## src/rtl/seq_ctrl_pkg.sv

```systemverilog
// Shared encodings for the sequencer: opcodes, ALU selectors, PSR bit indices,
// FSM state codes and the decoded instruction class.
package seq_ctrl_pkg;

    localparam int OPC_W_DEF   = 8;
    localparam int PSR_W_DEF   = 4;
    localparam int ALUOP_W_DEF = 3;

    localparam logic [7:0] MCU_NOP   = 8'h00;
    localparam logic [7:0] MCU_LOAD  = 8'h01;
    localparam logic [7:0] MCU_ADD   = 8'h02;
    localparam logic [7:0] MCU_SUB   = 8'h03;
    localparam logic [7:0] MCU_JUMP  = 8'h04;
    localparam logic [7:0] MCU_STORE = 8'h05;
    localparam logic [7:0] MCU_AND   = 8'h06;
    localparam logic [7:0] MCU_OR    = 8'h07;
    localparam logic [7:0] MCU_XOR   = 8'h08;
    localparam logic [7:0] MCU_JZ    = 8'h09;
    localparam logic [7:0] MCU_JN    = 8'h0A;
    localparam logic [7:0] MCU_JC    = 8'h0B;
    localparam logic [7:0] MCU_HALT  = 8'hFF;

    localparam logic [2:0] ALUOP_PASS = 3'd0;
    localparam logic [2:0] ALUOP_ADD  = 3'd1;
    localparam logic [2:0] ALUOP_SUB  = 3'd2;
    localparam logic [2:0] ALUOP_AND  = 3'd3;
    localparam logic [2:0] ALUOP_OR   = 3'd4;
    localparam logic [2:0] ALUOP_XOR  = 3'd5;

    localparam int PSR_Z = 0;
    localparam int PSR_N = 1;
    localparam int PSR_C = 2;
    localparam int PSR_V = 3;

    localparam logic [2:0] ST_FETCH   = 3'd0;
    localparam logic [2:0] ST_OPERAND = 3'd1;
    localparam logic [2:0] ST_EXEC    = 3'd2;
    localparam logic [2:0] ST_HALT    = 3'd3;
    localparam logic [2:0] ST_IRQ     = 3'd4;

    typedef enum logic [2:0] {
        CLS_NOP,
        CLS_ALU,
        CLS_STORE,
        CLS_JUMP,
        CLS_COND
    } instr_class_e;

endpackage

```

## src/rtl/seq_ctrl_dec.sv

```systemverilog
// Combinational opcode decoder: instruction class, ALU selector, PSR flag
// used by conditional jumps, and a legal-opcode flag.
module seq_ctrl_dec
    import seq_ctrl_pkg::*;
#(
    parameter int OPC_W   = OPC_W_DEF,
    parameter int ALUOP_W = ALUOP_W_DEF
) (
    input  logic [OPC_W-1:0]   opcode,
    output instr_class_e       cls,
    output logic [ALUOP_W-1:0] alu_op,
    output logic [1:0]         cond_sel,
    output logic               legal
);

    always_comb begin
        cls      = CLS_NOP;
        alu_op   = ALUOP_W'(ALUOP_PASS);
        cond_sel = 2'(PSR_Z);
        legal    = 1'b1;
        case (opcode)
            OPC_W'(MCU_LOAD):  cls = CLS_ALU;
            OPC_W'(MCU_ADD):   begin cls = CLS_ALU; alu_op = ALUOP_W'(ALUOP_ADD); end
            OPC_W'(MCU_SUB):   begin cls = CLS_ALU; alu_op = ALUOP_W'(ALUOP_SUB); end
            OPC_W'(MCU_AND):   begin cls = CLS_ALU; alu_op = ALUOP_W'(ALUOP_AND); end
            OPC_W'(MCU_OR):    begin cls = CLS_ALU; alu_op = ALUOP_W'(ALUOP_OR);  end
            OPC_W'(MCU_XOR):   begin cls = CLS_ALU; alu_op = ALUOP_W'(ALUOP_XOR); end
            OPC_W'(MCU_STORE): cls = CLS_STORE;
            OPC_W'(MCU_JUMP):  cls = CLS_JUMP;
            OPC_W'(MCU_JZ):    begin cls = CLS_COND; cond_sel = 2'(PSR_Z); end
            OPC_W'(MCU_JN):    begin cls = CLS_COND; cond_sel = 2'(PSR_N); end
            OPC_W'(MCU_JC):    begin cls = CLS_COND; cond_sel = 2'(PSR_C); end
            // HALT never reaches EXEC in normal flow; treat it as a NOP if it does.
            OPC_W'(MCU_NOP), OPC_W'(MCU_HALT): cls = CLS_NOP;
            default:           legal = 1'b0;
        endcase
    end

endmodule

```

## src/rtl/seq_ctrl.sv

```systemverilog
// Multi-cycle fetch/operand/execute sequencer for the accumulator CPU.
// Optional interrupt entry is compiled in with SEQ_CTRL_IRQ_EN.
module seq_ctrl
    import seq_ctrl_pkg::*;
#(
    parameter int OPC_W   = OPC_W_DEF,
    parameter int PSR_W   = PSR_W_DEF,
    parameter int ALUOP_W = ALUOP_W_DEF
) (
    input  logic               clk,
    input  logic               rst,
    input  logic [OPC_W-1:0]   opcode,
    input  logic [OPC_W-1:0]   imem_data,
    input  logic [PSR_W-1:0]   psr,
    input  logic               imem_ready,
    input  logic               dmem_ready,
    output logic               opcode_update,
    output logic               imm_update,
    output logic               acc_update,
    output logic               psr_update,
    output logic [ALUOP_W-1:0] alu_operation,
    output logic               pc_count,
    output logic               pc_load,
    output logic               ram_read,
    output logic               ram_write,
    output logic               halted,
`ifdef SEQ_CTRL_IRQ_EN
    input  logic               irq,
    output logic               irq_ack,
    output logic               pc_vec,
`endif
    output logic               illegal
);

    logic [2:0]         state_q, state_d;
    instr_class_e       cls;
    logic [ALUOP_W-1:0] alu_op;
    logic [1:0]         cond_sel;
    logic               legal;
    logic               exec_done;

    seq_ctrl_dec #(
        .OPC_W   (OPC_W),
        .ALUOP_W (ALUOP_W)
    ) u_dec (
        .opcode   (opcode),
        .cls      (cls),
        .alu_op   (alu_op),
        .cond_sel (cond_sel),
        .legal    (legal)
    );

`ifdef SEQ_CTRL_IRQ_EN
    logic irq_prev_q, irq_prev_d;
    logic pending_q, pending_d;

    // Edge-detect irq so a held level requests only one entry.
    always_comb begin
        irq_prev_d = irq;
        pending_d  = (pending_q && (state_q != ST_IRQ)) || (irq && !irq_prev_q);
    end

    always_ff @(posedge clk) begin
        if (rst) begin
            irq_prev_q <= irq_prev_d;
            pending_q  <= 1'b0;
        end else begin
            irq_prev_q <= irq_prev_d;
            pending_q  <= pending_d;
        end
    end
`endif

    always_comb begin
        state_d       = state_q;
        exec_done     = 1'b0;
        opcode_update = 1'b0;
        imm_update    = 1'b0;
        acc_update    = 1'b0;
        psr_update    = 1'b0;
        alu_operation = ALUOP_W'(ALUOP_PASS);
        pc_count      = 1'b0;
        pc_load       = 1'b0;
        ram_read      = 1'b0;
        ram_write     = 1'b0;
        halted        = 1'b0;
        illegal       = 1'b0;
`ifdef SEQ_CTRL_IRQ_EN
        irq_ack       = 1'b0;
        pc_vec        = 1'b0;
`endif
        case (state_q)
            ST_FETCH: begin
                if (imem_ready) begin
                    opcode_update = 1'b1;
                    pc_count      = 1'b1;
                    // The opcode register only updates at the edge, so HALT is seen on the bus.
                    state_d = (imem_data == OPC_W'(MCU_HALT)) ? ST_HALT : ST_OPERAND;
                end
            end
            ST_OPERAND: begin
                if (imem_ready) begin
                    imm_update = 1'b1;
                    pc_count   = 1'b1;
                    state_d    = ST_EXEC;
                end
            end
            ST_EXEC: begin
                case (cls)
                    CLS_ALU: begin
                        ram_read      = 1'b1;
                        alu_operation = alu_op;
                        if (dmem_ready) begin
                            acc_update = 1'b1;
                            psr_update = 1'b1;
                            exec_done  = 1'b1;
                        end
                    end
                    CLS_STORE: begin
                        ram_write = 1'b1;
                        exec_done = dmem_ready;
                    end
                    CLS_JUMP: begin
                        pc_load   = 1'b1;
                        exec_done = 1'b1;
                    end
                    CLS_COND: begin
                        pc_load   = psr[cond_sel];
                        exec_done = 1'b1;
                    end
                    default: begin
                        illegal   = !legal;
                        exec_done = 1'b1;
                    end
                endcase
                if (exec_done) begin
`ifdef SEQ_CTRL_IRQ_EN
                    state_d = pending_q ? ST_IRQ : ST_FETCH;
`else
                    state_d = ST_FETCH;
`endif
                end
            end
            ST_HALT: begin
                halted = 1'b1;
`ifdef SEQ_CTRL_IRQ_EN
                if (pending_q) state_d = ST_IRQ;
`endif
            end
`ifdef SEQ_CTRL_IRQ_EN
            ST_IRQ: begin
                pc_load = 1'b1;
                pc_vec  = 1'b1;
                irq_ack = 1'b1;
                state_d = ST_FETCH;
            end
`endif
            default: state_d = ST_FETCH;
        endcase
        if (rst) begin
            state_d       = ST_FETCH;
            opcode_update = 1'b0;
            imm_update    = 1'b0;
            acc_update    = 1'b0;
            psr_update    = 1'b0;
            alu_operation = ALUOP_W'(ALUOP_PASS);
            pc_count      = 1'b0;
            pc_load       = 1'b0;
            ram_read      = 1'b0;
            ram_write     = 1'b0;
            halted        = 1'b0;
            illegal       = 1'b0;
`ifdef SEQ_CTRL_IRQ_EN
            irq_ack       = 1'b0;
            pc_vec        = 1'b0;
`endif
        end
    end

    always_ff @(posedge clk) begin
        if (rst) state_q <= ST_FETCH;
        else     state_q <= state_d;
    end

endmodule
```

## config.mk

```make
export PLATFORM = asap7
export DESIGN_NAME = seq_ctrl
export DESIGN_NICKNAME = d
export VERILOG_FILES = /design/src/rtl/seq_ctrl_pkg.sv /design/src/rtl/seq_ctrl_dec.sv /design/src/rtl/seq_ctrl.sv
export SDC_FILE = /design/constraint.sdc
export NUM_CORES = 1
export LEC_CHECK = 0
export ABC_AREA = 1
export BUFFER_PORTS_ARGS = -buffer_cell BUFx3_ASAP7_75t_R
export CAP_MARGIN = 30
export CORE_MARGIN = 1
export CORE_UTILIZATION = 35
export CORNER = BC
export DETAILED_ROUTE_END_ITERATION = 10
export PLACE_DENSITY = 0.59
export SLEW_MARGIN = 20
export SYNTH_ARGS = -nofsm -noshare
export SYNTH_HDL_FRONTEND = slang
export SYNTH_HIERARCHICAL = 1
export SYNTH_MINIMUM_KEEP_SIZE = 0
export SYNTH_SLANG_ARGS = --single-unit
```

## constraint.sdc

```tcl
# times in ps, capacitances in fF
create_clock -name clk -period 460 [get_ports clk]
set_clock_uncertainty 20 [all_clocks]
set_input_delay 92 -clock clk [delete_from_list [all_inputs] [get_ports clk]]
set_output_delay 92 -clock clk [all_outputs]
set_load 5 [all_outputs]
```

## asap7_excerpts/config.mk

```make
# From asap7/config.mk (excerpt)
# The design's config.mk overrides what is set with ?=.
export DONT_USE_CELLS          = *x1p*_ASAP7* *xp*_ASAP7*
export DONT_USE_CELLS          += SDF* ICG*
export PLACE_DENSITY ?= 0.60
export MIN_ROUTING_LAYER       ?= M2
export MIN_CLK_ROUTING_LAYER   ?= M4
export MAX_ROUTING_LAYER       ?= M7
```

## asap7_excerpts/tech.lef

```lef
# From asap7/lef/asap7_tech_1x_201209.lef (excerpt)
LAYER M1
  TYPE ROUTING ;
  DIRECTION VERTICAL ;
  PITCH 0.036 ;
  WIDTH 0.018 ;
END M1
LAYER M2
  TYPE ROUTING ;
  DIRECTION HORIZONTAL ;
  WIDTH 0.018 ;
  PITCH 0.045 0.036 ;
END M2
LAYER M3
  TYPE ROUTING ;
  DIRECTION VERTICAL ;
  PITCH 0.036 ;
  WIDTH 0.018 ;
END M3
LAYER M4
  TYPE ROUTING ;
  DIRECTION HORIZONTAL ;
  PITCH 0.048 ;
  WIDTH 0.024 ;
END M4
LAYER M5
  TYPE ROUTING ;
  DIRECTION VERTICAL ;
  PITCH 0.048 ;
  WIDTH 0.024 ;
END M5
LAYER M6
  TYPE ROUTING ;
  DIRECTION HORIZONTAL ;
  PITCH 0.064 ;
  WIDTH 0.032 ;
END M6
LAYER M7
  TYPE ROUTING ;
  DIRECTION VERTICAL ;
  PITCH 0.064 ;
  WIDTH 0.032 ;
  TYPE ROUTING ;
  DIRECTION VERTICAL ;
END M7
# From asap7/lef/asap7sc7p5t_28_R_1x_220121a.lef (excerpt)
SITE asap7sc7p5t
  CLASS CORE ;
  SIZE 0.054 BY 0.270 ;
END asap7sc7p5t
```

## asap7_excerpts/setRC.tcl

```tcl
# From asap7/setRC.tcl (excerpt)
# Resistance in kohm and capacitance in fF, per um of wire. Final timing uses extracted values instead.
set_layer_rc -layer M2 -resistance 4.62311E-02 -capacitance 1.84542E-01
set_layer_rc -layer M3 -resistance 3.63251E-02 -capacitance 1.53955E-01
set_layer_rc -layer M4 -resistance 2.03083E-02 -capacitance 1.89434E-01
set_layer_rc -layer M5 -resistance 1.93005E-02 -capacitance 1.71593E-01
set_layer_rc -layer M6 -resistance 1.18619E-02 -capacitance 1.76146E-01
set_layer_rc -layer M7 -resistance 1.25311E-02 -capacitance 1.47030E-01
set_wire_rc -signal -resistance 3.23151E-02 -capacitance 1.73323E-01
set_wire_rc -clock -resistance 5.13971E-02 -capacitance 1.44549E-01
```

## asap7_excerpts/cells.lib

```liberty
/* Parts of the Liberty data used for synthesis and timing (excerpt, values as in the source).
   Cells: for some kinds of gate, the type with the most instances after synthesis of the first run.
   It also covers part of the worst setup path after layout of the first run. Delay tables are given
   for some arcs of that path. Units and nominal conditions, the same in each file, are given once.
   Other cells, attributes and tables are omitted. */
/* asap7/lib/NLDM/asap7sc7p5t_INVBUF_RVT_FF_nldm_220122.lib.gz */
library (asap7sc7p5t_INVBUF_RVT_FF_nldm_211120) {
  delay_model : table_lookup;
  capacitive_load_unit (1,ff);
  leakage_power_unit : "1pW";
  time_unit : "1ps";
  voltage_unit : "1V";
  nom_temperature : 0;
  nom_voltage : 0.77;
  operating_conditions (PVT_0P77V_0C) {
    process : 1;
    temperature : 0;
    voltage : 0.77;
  }
  cell (INVx1_ASAP7_75t_R) {
    area : 0.04374;
    leakage_power () {
      value : 32.6162;
    }
    pin (Y) {
      direction : output;
      function : "!A";
      max_capacitance : 46.08;
    }
    pin (A) {
      direction : input;
      capacitance : 0.683716;
    }
  }
}
/* asap7/lib/NLDM/asap7sc7p5t_SIMPLE_RVT_FF_nldm_211120.lib.gz */
library (asap7sc7p5t_SIMPLE_RVT_FF_nldm_250407) {
  lu_table_template (delay_template_7x7) {
    variable_1 : input_net_transition;
    variable_2 : total_output_net_capacitance;
  }
  cell (AND3x1_ASAP7_75t_R) {
    area : 0.08748;
    cell_leakage_power : 64.4823;
    leakage_power () {
      value : 64.4823;
    }
    pin (Y) {
      direction : output;
      function : "(A * B * C)";
      max_capacitance : 46.08;
      timing () {
        related_pin : "B";
        timing_sense : positive_unate;
        timing_type : combinational;
        cell_fall (delay_template_7x7) {
          index_1 ("5, 10, 20, 40, 80, 160, 320");
          index_2 ("0.72, 1.44, 2.88, 5.76, 11.52, 23.04, 46.08");
          values ( \
            "10.8454, 12.7687, 16.2732, 23.0114, 36.3537, 62.9726, 116.187", \
            "12.4947, 14.4225, 17.9346, 24.6822, 38.0235, 64.6579, 117.846", \
            "15.1641, 17.1399, 20.6945, 27.4595, 40.8074, 67.4398, 120.656", \
            "18.8253, 20.8739, 24.4796, 31.3095, 44.6898, 71.3303, 124.556", \
            "23.7961, 25.9827, 29.6995, 36.5348, 49.9516, 76.6441, 129.84", \
            "30.5051, 32.9509, 36.8865, 43.797, 57.201, 83.882, 137.18", \
            "39.6131, 42.4419, 46.8065, 54.0405, 67.4472, 94.164, 147.423" \
          );
        }
      }
    }
    pin (A) {
      direction : input;
      capacitance : 0.653322;
    }
    pin (B) {
      direction : input;
      capacitance : 0.612447;
    }
    pin (C) {
      direction : input;
      capacitance : 0.645417;
    }
  }
  cell (NAND2x1_ASAP7_75t_R) {
    area : 0.08748;
    cell_leakage_power : 73.0228;
    leakage_power () {
      value : 73.0228;
    }
    pin (Y) {
      direction : output;
      function : "(!A) + (!B)";
      max_capacitance : 46.08;
    }
    pin (A) {
      direction : input;
      capacitance : 1.07898;
    }
    pin (B) {
      direction : input;
      capacitance : 1.08055;
    }
  }
  cell (NOR2x1_ASAP7_75t_R) {
    area : 0.08748;
    cell_leakage_power : 45.8729;
    leakage_power () {
      value : 45.8729;
    }
    pin (Y) {
      direction : output;
      function : "(!A * !B)";
      max_capacitance : 46.08;
    }
    pin (A) {
      direction : input;
      capacitance : 1.08944;
    }
    pin (B) {
      direction : input;
      capacitance : 1.10419;
    }
  }
  cell (NOR2x2_ASAP7_75t_R) {
    area : 0.1458;
    pin (Y) {
      direction : output;
      function : "(!A * !B)";
      max_capacitance : 92.16;
      timing () {
        related_pin : "B";
        timing_sense : negative_unate;
        timing_type : combinational;
        cell_rise (delay_template_7x7) {
          index_1 ("5, 10, 20, 40, 80, 160, 320");
          index_2 ("1.44, 2.88, 5.76, 11.52, 23.04, 46.08, 92.16");
          values ( \
            "6.09016, 8.06951, 11.8775, 19.3542, 34.1921, 63.8194, 123.039", \
            "7.48035, 9.57951, 13.4041, 20.9057, 35.7729, 65.4195, 124.63", \
            "9.25752, 12.0381, 16.54, 24.08, 38.9748, 68.6449, 127.871", \
            "11.6423, 15.2468, 21.14, 30.3126, 45.4381, 75.0007, 134.34", \
            "14.76, 19.5049, 27.2185, 39.2934, 57.8292, 88.1072, 147.358", \
            "18.9692, 25.131, 35.1373, 51.0353, 75.4672, 112.901, 173.518", \
            "24.5708, 32.5985, 45.5831, 66.4232, 98.5469, 147.987, 223.113" \
          );
        }
      }
    }
    pin (A) {
      direction : input;
      capacitance : 2.10831;
    }
    pin (B) {
      direction : input;
      capacitance : 2.22658;
    }
  }
}
```

**The excerpt's cells in the synthesized netlist of the first run**

Cells by type:

| cell | count | total area (µm²) |
|---|---|---|
| NAND2x1 | 18 | 1.575 |
| NOR2x1 | 14 | 1.225 |
| INVx1 | 8 | 0.350 |
| NOR2x2 | 7 | 1.021 |
| AND3x1 | 6 | 0.525 |
| types not in the excerpt (17) | 45 | 5.555 |
| all cells | 98 | 10.250 |

**Slew, load and delay along the final worst setup path of the first run**

With extracted wires. A load is pins plus wire; the timer also models wire resistance, so a delay can differ from the table's value at that load.

- Path kind: input to output
- Input arrival: 92.0 ps

Arcs:

| cell | pins | edge in and out | input wire delay (ps) | input transition (ps) | output load (fF) | arc delay (ps) |
|---|---|---|---|---|---|---|
| BUFx3 | A to Y | fall to fall | 0.0 | 0.1 | 3.24 | 12.5 |
| NOR2x2 | A to Y | fall to rise | 0.2 | 8.9 | 2.98 | 9.8 |
| NAND2x2 | B to Y | rise to fall | 0.3 | 12.9 | 5.69 | 11.8 |
| NOR2x2 | B to Y | fall to rise | 0.3 | 17.2 | 7.26 | 17.4 |
| NAND2x2 | B to Y | rise to fall | 0.5 | 26.5 | 2.25 | 9.6 |
| NAND2x2 | B to Y | fall to rise | 0.2 | 12.5 | 3.22 | 11.2 |
| NOR2x2 | A to Y | rise to fall | 0.2 | 15.2 | 2.29 | 10.8 |
| NAND2x1 | B to Y | fall to rise | 0.2 | 11.7 | 4.78 | 19.4 |
| INVx2 | A to Y | rise to fall | 0.4 | 34.2 | 2.74 | 11.3 |
| AND3x1 | B to Y | fall to fall | 0.2 | 14.5 | 2.61 | 18.4 |
| NOR2x1 | B to Y | fall to rise | 0.2 | 15.9 | 0.74 | 8.5 |
| AND4x2 | D to Y | rise to rise | 0.1 | 10.5 | 0.89 | 25.7 |
| BUFx3 | A to Y | rise to rise | 0.1 | 9.9 | 5.13 | 16.8 |

- Data arrival time: 278.4 ps
- Data required time: 348.0 ps
- Setup slack: 69.6 ps

==> results.rst, run 1 <==
.. list-table::
   :header-rows: 1

   * - Metric
     - Value
   * - Number of iterations in the first detailed-routing pass
     - 2
   * - Via count of the routed design
     - 834
   * - Post-CTS sizing
     - 0
   * - Async S/R FF share, synth
     - 0
   * - Fill cells
     - between 150 and 200
   * - Clock latency on the worst-skew pair
     - 24 ps
   * - H-Tree Depth
     - 1
   * - Leading cell types by total area after synthesis
     - NAND2x1, NOR2x1, NAND2x2
   * - Crit path kind
     - in2out
   * - Top-area cell type share of the netlist area
     - 0.154
   * - Post-DP Area
     - 14.4 um2
   * - Register with the highest flop count
     - state_q
   * - DIE AREA
     - 54.9 um2
   * - Critical Path End Type
     - output pin
   * - Placer Congestion
     - 0.476
   * - Tmin final
     - 390 ps
   * - Reg-to-reg slack, setup
     - 329 ps
   * - Flip-flop count of the largest register after layout
     - 2
   * - Overflow left after global routing
     - 0
   * - Final count of hold timing violations
     - 0
   * - CTS Buffer Depth
     - 2
   * - Setup violations, final
     - 0
   * - Clock sink total
     - 2
   * - Switch share
     - 0.388
   * - Final max-slew violation count
     - 0
   * - Clock tree from TritonCTS
     - built
   * - Antenna fix cells
     - 0
   * - Sequential group share of total power
     - 0.188
   * - # DRC
     - 0
   * - CP Data Required Time
     - 348 ps
   * - Reported net switching power
     - 16.9 uW
   * - Worst setup SP type
     - primary input
   * - Final setup TNS
     - 0 ps
   * - Effective utilization at floorplan
     - 0.374
   * - Number of cells produced by synthesis
     - 98
   * - Total nets after synthesis
     - 122
   * - Maximum Capacitance Violations
     - 0
   * - Top-count cell post-synth
     - NAND2x1
   * - Clock-pin slew on the worst setup and hold paths
     - 5 ps
   * - Count of cell types in the netlist
     - 22
   * - Slowest library cell on the worst path
     - AND4x2
   * - Global routing usage summed across all routing layers
     - 0.0471
   * - Leak
     - ~10 nW
   * - Global-route wire length before repair
     - 352 um
   * - I/O pin count
     - 37
   * - Arrival time reported for the critical path endpoint
     - 278 ps
   * - Unrepaired setup endpoints after global routing
     - no
   * - Detailed-placement wirelength estimate
     - ~180 um
   * - Mapped cell area
     - 10.3 um2
   * - Final routed wirelength across all metal layers
     - 192 um
   * - Achievable Freq
     - ~2.6 GHz
   * - Pin count of the biggest net entering global routing
     - 7
   * - Relative slew slack
     - 0.872
   * - Hold slack final
     - 34.6 ps
   * - Area Overhead vs Synth
     - 43.0%
   * - Area of the core region
     - approximately 27 um2
   * - Int Pwr
     - 26.6 uW
   * - Final std cell area, no fill
     - 14.7 um2
   * - Share of synthesized area occupied by flip-flops and latches
     - 0.0569
   * - Status
     - finished, final reports clean
   * - Power per standard cell area
     - 2970 mW/mm2
   * - Top FF cell, synth
     - DFFHQNx1
   * - Worst-path maximum fanout
     - 5
   * - Layout cell share with drive strength beyond 1
     - 0.544
   * - Cell row count
     - 19
   * - Wire per inst
     - 1.10 um
   * - Count of nets left with antenna violations after detail routing
     - 0
   * - Transition at the pin with the smallest max-transition slack
     - 41.0 ps
   * - Combinational power share
     - 0.535
   * - Sequence of cells on the critical path
     - BUFx3 > NOR2x2 > NAND2x2 > NOR2x2 > NAND2x2 > NAND2x2 > NOR2x2 > NAND2x1 > INVx2 > AND3x1 > NOR2x1 > AND4x2 > BUFx3
   * - Gate family responsible for the most delay along the worst path
     - simple AND/OR/NAND/NOR gates
   * - Hold Path Class
     - reg2reg
   * - Mapped Avg Cell Area
     - 0.105 um2
   * - Number of CTS-inserted buffers
     - 3
   * - Total number of nets in the final design
     - 162
   * - Post-DR vias/cell
     - 4.79
   * - Largest stage delay on the critical path
     - about 26 ps
   * - Setup Buffers After CTS
     - 0
   * - Number of hold buffers added after CTS
     - 0
   * - Root Buffer
     - BUFx2
   * - Finished Core Util
     - 0.534
   * - Proportion of power drawn by the clock network
     - 0.277
   * - Total power consumption of the routed design
     - 43.5 uW
   * - Buffers & Inverters on Critical Path
     - 3
   * - Port Buffers
     - 36
   * - Cell type with the highest aggregate area in the netlist
     - NAND2x1
   * - Maximum VDD drop
     - 3.04 mV
   * - Vias in the first global route
     - 871
   * - Seq cells post-synth
     - 2
   * - Final clock period utilization by the worst path
     - 0.849
   * - Leading post-synthesis cells by instance count
     - NAND2x1, NOR2x1, INVx1, NAND2x2, NOR2x2
   * - Number of warnings issued by yosys
     - 33
   * - Largest registers in the final layout
     - state_q x2
   * - Die Y-Extent
     - about 7.4 um
   * - Horizontal die dimension
     - 7.41 um
   * - Number of DRC violations after detailed-routing iteration 0
     - 2
[worst paths after layout]
kind / from / endpoint / depth (start not counted)
max: opcode[4] / illegal / 13
min: state_q[1] / state_q[1] / 3
max reg2reg: state_q[1] / state_q[0] / 3
min reg2reg: state_q[1] / state_q[1] / 3
[through the flow]
stage                     instances  worst slack, ps
final                           174             69.6
after global routing            174             62.3
after CTS                       174             68.8
after detailed placement        171             69.0
after global placement          171             71.8
after floorplan                  98             88.0
[area by class of cell]
| cell class | count | area [um2] | area share |
|---|---|---|---|
| multi-input combinational | 79 | 8.70 | 0.594 |
| tap | 38 | 1.11 | 0.0756 |
| clock buffer | 3 | 0.219 | 0.0149 |
| inverter | 16 | 0.889 | 0.0607 |
| sequential | 2 | 0.583 | 0.0398 |
| timing repair buffer | 36 | 3.15 | 0.215 |
[worst reg2reg max path, delay by kind of cell, from the launching register on]
family	cells	stage delay [ps]
AO/OA/AOI/OAI	1	12
AND/OR/NAND/NOR	2	43
flip-flops	1	45
[layer usage]
metal  global-route usage  part of all wire  up-vias  wire (um)
M1                      -                 -      379          -
M2                  0.107              0.41      395         78
M3                 0.0829              0.42       44         81
M4                 0.0190             0.094       16         18
M5                 0.0224             0.073        0         14
M6                      0                 0        0          0
M7                      0                 0        -          0
[layout by cell type (no fill, tap or decap), drive strengths merged]
cell,instances
OAI21,5
AO22,1
BUF,39
AOI21,4
DFFHQN,2
AND2,9
NOR2,21
NAND2,26
AND3,8
AND4,1
NAND3,1
AO21,2
INV,16
AOI211,1
[power by group through the flow]
stage / Sequential [mW] / Clock, mW / Combinational, mW
2_1_floorplan: 0.00818 / 0 / 0.0134
3_3_place_gp: 0.00830 / 0 / 0.0233
3_5_place_dp: 0.00829 / 0 / 0.0234
4_1_cts: 0.00819 / 0.0121 / 0.0234
5_1_grt: 0.00826 / 0.0127 / 0.0243
6_report: 0.00818 / 0.0121 / 0.0233
[logic make-up after synthesis]
group,after synthesis,share of synthesized area
compound gates,13,0.149
flops,2,0.0569
buf+inv,17,0.0939
simple gates,66,0.700
(Power assumes the default switching activity.)
==> run 2: changes to the inputs <==
ABC_AREA = 0   (was 1)
PLACE_DENSITY = 0.62   (was 0.59)
clock period = 370 ps   (was 460 ps; I/O delays follow)
==> run 2 against run 1 <==
Combinational power up 7%. Flip-flop and latch count unchanged. Sequential power increased by 27%. Critical path depth decreased by 3. Sequential share of layout area rose by 0.90 points. Critical path type unchanged.
==> results.rst, run 2 <==
.. list-table::
   :header-rows: 1

   * - Metric
     - Value
   * - Overflow left after global routing
     - 0
   * - HP Start
     - state_q[1]
   * - Clock tree from TritonCTS
     - built
   * - Clock-pin slew on the worst setup and hold paths
     - 6 ps
   * - Leading post-synthesis cells by instance count
     - INVx1, AND4x1, OR3x1
   * - H-Tree Depth
     - 1
   * - Total number of nets in the final design
     - 141
   * - Setup Buffers After CTS
     - 0
   * - Most common cell after layout, fill and taps aside
     - BUFx3
   * - Final routed wirelength across all metal layers
     - between 150 and 200 um
   * - Transition at the pin with the smallest max-transition slack
     - 39.7 ps
   * - Footprint of the multi-input gates
     - 5.99 um2
   * - Tmin final
     - 339 ps
   * - Wire per inst
     - 1.17 um
   * - Power per standard cell area
     - 4210 mW/mm2
   * - Root Buffer
     - BUFx2
   * - # DRC
     - 0
   * - Top-count cell post-synth
     - INVx1
   * - Relative slew slack
     - 0.876
   * - Post-DR vias/cell
     - approximately 5.2
   * - Placed instance count
     - 146
   * - Count of cell types in the netlist
     - 30
   * - Unrepaired setup endpoints after global routing
     - no
   * - Mapped cell area
     - roughly 8 um2
   * - Arrival time reported for the critical path endpoint
     - 245 ps
   * - Status
     - finished, final reports clean
   * - Count of nets left with antenna violations after detail routing
     - 0
   * - Hold Path Class
     - reg2reg
   * - Mapped Avg Cell Area
     - 0.0999 um2
   * - Die Y-Extent
     - 6.81 um
   * - Leading cell types by total area after synthesis
     - AND4x1, INVx1, AND2x4
   * - Combined flip-flop and latch cell area
     - around 0.58 um2
   * - Clock latency on the worst-skew pair
     - 24 ps
   * - CP Data Required Time
     - 276 ps
   * - Final setup TNS
     - 0 ps
   * - Number of iterations in the first detailed-routing pass
     - 2
   * - Final non-filler cell total
     - between 100 and 150
   * - Final max-slew violation count
     - 0
   * - Area Overhead vs Synth
     - 47.6%
   * - Global-route wire length before repair
     - 291 um
   * - Crit path kind
     - in2out
   * - Worst-path maximum fanout
     - 8
   * - Maximum Capacitance Violations
     - 0
   * - Post-CTS sizing
     - 0
   * - Via count of the routed design
     - 775
   * - Largest registers in the final layout
     - state_q x2
   * - Cell type with the highest aggregate area in the netlist
     - AND4x1
   * - DIE AREA
     - 46.3 um2
   * - Maximum VDD drop
     - 1.57 mV
   * - Number of cells produced by synthesis
     - 81
   * - Crit path from
     - opcode[3]
   * - Number of warnings issued by yosys
     - 33
   * - Final count of hold timing violations
     - 0
   * - Antenna fix cells
     - 0
   * - Global routing usage summed across all routing layers
     - 0.0495
   * - Seq cells post-synth
     - 2
   * - Startpoint of the lowest-slack register-to-register path
     - state_q[0]
   * - I/O pin count
     - 37
   * - Layout cell share with drive strength beyond 1
     - 0.591
   * - Number of CTS-inserted buffers
     - 3
   * - Achievable Freq
     - 2.95 GHz
   * - Vias in the first global route
     - 788
   * - Share of synthesized area occupied by flip-flops and latches
     - 0.0721
   * - Register with the highest flop count
     - state_q
   * - Fill cells
     - 153
   * - Critical Path End Type
     - output pin
   * - Detailed-placement wirelength estimate
     - about 150 um
   * - Setup violations, final
     - 0
   * - Leading cell types in the layout, fill and taps excluded
     - BUFx3, INVx1, AND4x1, OR3x1
   * - Clock sink total
     - 2
   * - Async S/R FF share, synth
     - 0
   * - Total nets after synthesis
     - 105
   * - Cell row count
     - 17
   * - Top-area cell type share of the netlist area
     - 0.0883
   * - Worst setup SP type
     - primary input
   * - Effective utilization at floorplan
     - 0.371
   * - Number of hold buffers added after CTS
     - 0
   * - Top FF cell, synth
     - DFFHQNx1
   * - Flip-flop count of the largest register after layout
     - 2
   * - Port Buffers
     - 36
   * - Number of DRC violations after detailed-routing iteration 0
     - 21
   * - Leak
     - 8.55 nW
   * - Horizontal die dimension
     - approximately 7 um
   * - Placer Congestion
     - 0.480
   * - CTS Buffer Depth
     - 2
   * - Pin count of the biggest net entering global routing
     - 11
   * - Final clock period utilization by the worst path
     - 0.915
   * - Area of the core region
     - about 22 um2
-- run 2: path summary, 6_finish.rpt --
check / endpoint / slack, ps / depth (start not counted)
worst max-delay path: pc_load / 31 / 10
worst min-delay path: state_q[0] / 51 / 3
worst max register to register: state_q[1] / 227 / 4
worst min register to register: state_q[0] / 51 / 3
-- run 2: cell type report --
type | instances | share of cell area
Tap cell | 34 | 0.0830
Multi-Input combinational cell | 54 | 0.502
Clock buffer | 3 | 0.0183
Inverter | 19 | 0.0769
Timing Repair Buffer | 37 | 0.271
Sequential cell | 2 | 0.0488
-- run 2: critical path, stage by stage --
cell and delay [ps]:
BUFx3 15, INVx2 12, OR4x1 18, AND4x1 24, NOR2x1 17, OR2x2 23
OR2x2 17, AOI211x1 10, OA21x2 16, BUFx3 16
-- run 2: report_power, final --
| group | internal, mW | switching, mW |
|---|---|---|
| Sequential | 0.00942 | 0.000941 |
| Clock | 0.0106 | 0.00446 |
| Combinational | 0.0138 | 0.0111 |
| Total | 0.0338 | 0.0165 |
-- run 2: kinds of logic after synthesis --
logic type / share of synthesized area
buffers and inverters: 0.187
AO/OA/AOI/OAI: 0.146
AND/OR/NAND/NOR: 0.514
flip-flops: 0.0721
XOR/XNOR: 0.0811
-- run 2: per-stage QoR --
| stage | hold slack [ps] | power [mW] | cell area (um2) | setup slack [ps] | utilization |
|---|---|---|---|---|---|
| 6_report | 51.1 | 0.0503 | 11.9 | 31.3 | 0.547 |
| 5_1_grt | 52.4 | 0.0521 | 11.9 | 25.4 | 0.547 |
| 4_1_cts | 51.0 | 0.0508 | 11.9 | 31.9 | 0.547 |
| 3_5_place_dp | 51.0 | 0.0354 | 11.7 | 32.4 | 0.537 |
| 3_3_place_gp | 51.6 | 0.0353 | 11.7 | 33.7 | 0.537 |
| 2_1_floorplan | 48.9 | 0.0254 | 8.09 | 39.0 | - |
-- run 2: metal layers --
metal	track usage	vias up	wire (um)	part of all wire
M1	-	340	-	-
M6	0	0	0	0
M5	0.0341	0	17	0.097
M3	0.0902	47	74	0.42
M7	0	-	0	0
M2	0.0992	364	66	0.38
M4	0.0210	24	16	0.091
==> run 3: changes to the inputs <==
BUFFER_PORTS_ARGS = default   (was -buffer_cell BUFx3_ASAP7_75t_R)
DONT_BUFFER_PORTS = 1   (was default)
PLACE_DENSITY = 0.47   (was 0.62)
==> run 3 against run 2 <==
First-iteration DRC count down 67%. Worst setup slack better by 11 ps. Maximum frequency is 3.3% higher. Highest routed layer unchanged.
==> results.rst, run 3 (synthesized netlist as in run 2, its figures left out) <==
.. list-table::
   :header-rows: 1

   * - Metric
     - Value
   * - Clock sink total
     - 2
   * - Largest registers in the final layout
     - state_q x2
   * - Via count of the routed design
     - 642
   * - Worst-path maximum fanout
     - 6
   * - Maximum Capacitance Violations
     - 0
   * - Clock tree from TritonCTS
     - built
   * - Power per standard cell area
     - 4350 mW/mm2
   * - Flip-flop count of the largest register after layout
     - 2
   * - I/O pin count
     - 37
   * - Area Overhead vs Synth
     - 8.65%
   * - Cell row count
     - 17
   * - Setup Buffers After CTS
     - 0
   * - Detailed-placement wirelength estimate
     - 144 um
   * - Placer Congestion
     - between 0.4 and 0.5
   * - Crit path kind
     - in2out
   * - Leak
     - 5.74 nW
   * - Final max-slew violation count
     - 0
   * - Port Buffers
     - 0
   * - Hold slack final
     - ~38 ps
   * - Buffers & Inverters on Critical Path
     - 0
   * - Most common cell after layout, fill and taps aside
     - INVx1
   * - M3 track demand over resource in global routing
     - 0.0713
   * - Total number of nets in the final design
     - 105
   * - Final routed wirelength across all metal layers
     - 166 um
   * - Final Worst Setup Slack
     - 42.3 ps
   * - Number of CTS-inserted buffers
     - 3
   * - Global-route wire length before repair
     - 257 um
   * - Final clock period utilization by the worst path
     - 0.886
   * - Vias in the first global route
     - 671
   * - Maximum VDD drop
     - between 1 and 1.5 mV
   * - Horizontal die dimension
     - ~6.8 um
   * - Status
     - finished, final reports clean
   * - Placed instance count
     - 110
   * - Sequence of cells on the critical path
     - OR4x1 > NOR2x2 > AND4x2 > NAND2x1 > OA211x2 > AOI211x1 > OA21x2
   * - Number of hold buffers added after CTS
     - 0
   * - DIE AREA
     - between 40 and 50 um2
   * - Leading cell types in the layout, fill and taps excluded
     - INVx1, AND4x1, OR3x1, AND2x4, INVx2
   * - Busiest metal layer after global routing
     - M2
   * - Pin count of the biggest net entering global routing
     - 11
   * - Relative slew slack
     - 0.833
   * - Global routing usage summed across all routing layers
     - 0.0438
   * - Gate family responsible for the most delay along the worst path
     - simple AND/OR/NAND/NOR gates
   * - Largest stage delay on the critical path
     - 46 ps
   * - Root Buffer
     - BUFx2
   * - CTS Buffer Depth
     - 2
   * - CP Data Required Time
     - roughly 280 ps
   * - # DRC
     - 0
   * - Tmin final
     - ~330 ps
   * - M4 layer usage reported by global route
     - 0.0305
   * - Die Y-Extent
     - 6.81 um
   * - Final setup TNS
     - 0 ps
   * - Count of nets left with antenna violations after detail routing
     - 0
   * - Worst slack after detailed placement
     - around 42 ps
   * - Critical Path End Type
     - output pin
   * - Post-DR vias/cell
     - 5.68
   * - H-Tree Depth
     - 1
   * - Area of the core region
     - between 20 and 25 um2
   * - Slowest library cell on the worst path
     - OR4x1
   * - Arrival time reported for the critical path endpoint
     - 234 ps
   * - Overflow left after global routing
     - 0
   * - Post-CTS sizing
     - 0
   * - Antenna fix cells
     - 0
   * - Layout cell share with drive strength beyond 1
     - 0.405
   * - Setup violations, final
     - 0
   * - Final non-filler cell total
     - 113
   * - Total power consumption of the routed design
     - 38.3 uW
   * - Clock latency on the worst-skew pair
     - about 24 ps
   * - Number of iterations in the first detailed-routing pass
     - 2
   * - Number of DRC violations after detailed-routing iteration 0
     - 7
   * - GR M2 Demand/Resource
     - 0.0967
   * - Final count of hold timing violations
     - 0
   * - Unrepaired setup endpoints after global routing
     - no
   * - Wire per inst
     - 1.47 um
   * - Worst setup SP type
     - primary input
   * - Achievable Freq
     - 3.05 GHz
   * - Effective utilization at floorplan
     - 0.371
   * - Reg-to-reg slack, setup
     - 218 ps
   * - Hold Path Class
     - in2reg
   * - Clock-pin slew on the worst setup and hold paths
     - 5 ps
   * - Transition at the pin with the smallest max-transition slack
     - 53.3 ps
   * - Register with the highest flop count
     - state_q
run 3: cell types whose count changed in the layout (fill, tap and decap cells not counted):
cell	before	now
BUFx3	37	1
run 3: cell type report:
| class | count | area [um2] |
|---|---|---|
| clock buffer | 3 | 0.219 |
| fill | 138 | 13.0 |
| inverter | 19 | 0.919 |
| multi-input combinational | 54 | 5.99 |
| sequential | 2 | 0.583 |
| tap | 34 | 0.991 |
| timing repair buffer | 1 | 0.0875 |
run 3: stage by stage:
stage               area [um2]   util
global placement          8.57  0.393
finish                    8.79  0.403
floorplan                 8.09      -
global route              8.79  0.403
detailed placement        8.57  0.393
CTS                       8.79  0.403
run 3: path summary, 6_finish.rpt:
path                endpoint       start  cells after the start
hold reg to reg   state_q[0]  state_q[1]                      3
setup reg to reg  state_q[1]  state_q[0]                      4
hold / removal    state_q[0]         rst                      2
setup / recovery     pc_load   opcode[7]                      7
run 3: power breakdown:
group	leakage, nW	switching (mW)	internal [mW]	total [mW]
clock network	0.130	0.00414	0.0106	0.0147
logic	5.28	0.00672	0.00652	0.0132
registers	0.324	0.000912	0.00942	0.0103
run 3: per-layer routing:
metal | part of all wire | wire (um) | vias up
M7 | 0 | 0 | -
M6 | 0 | 0 | 0
M5 | 0.084 | 14 | 0
M4 | 0.16 | 26 | 16
M3 | 0.39 | 64 | 51
M2 | 0.37 | 61 | 306
M1 | - | - | 269
run 3: worst reg2reg max path, stage delays in order (launching register included):
cell	delay, ps
DFFHQNx1	44
OR3x4	38
INVx2	13
OR3x1	15
AO21x1	12
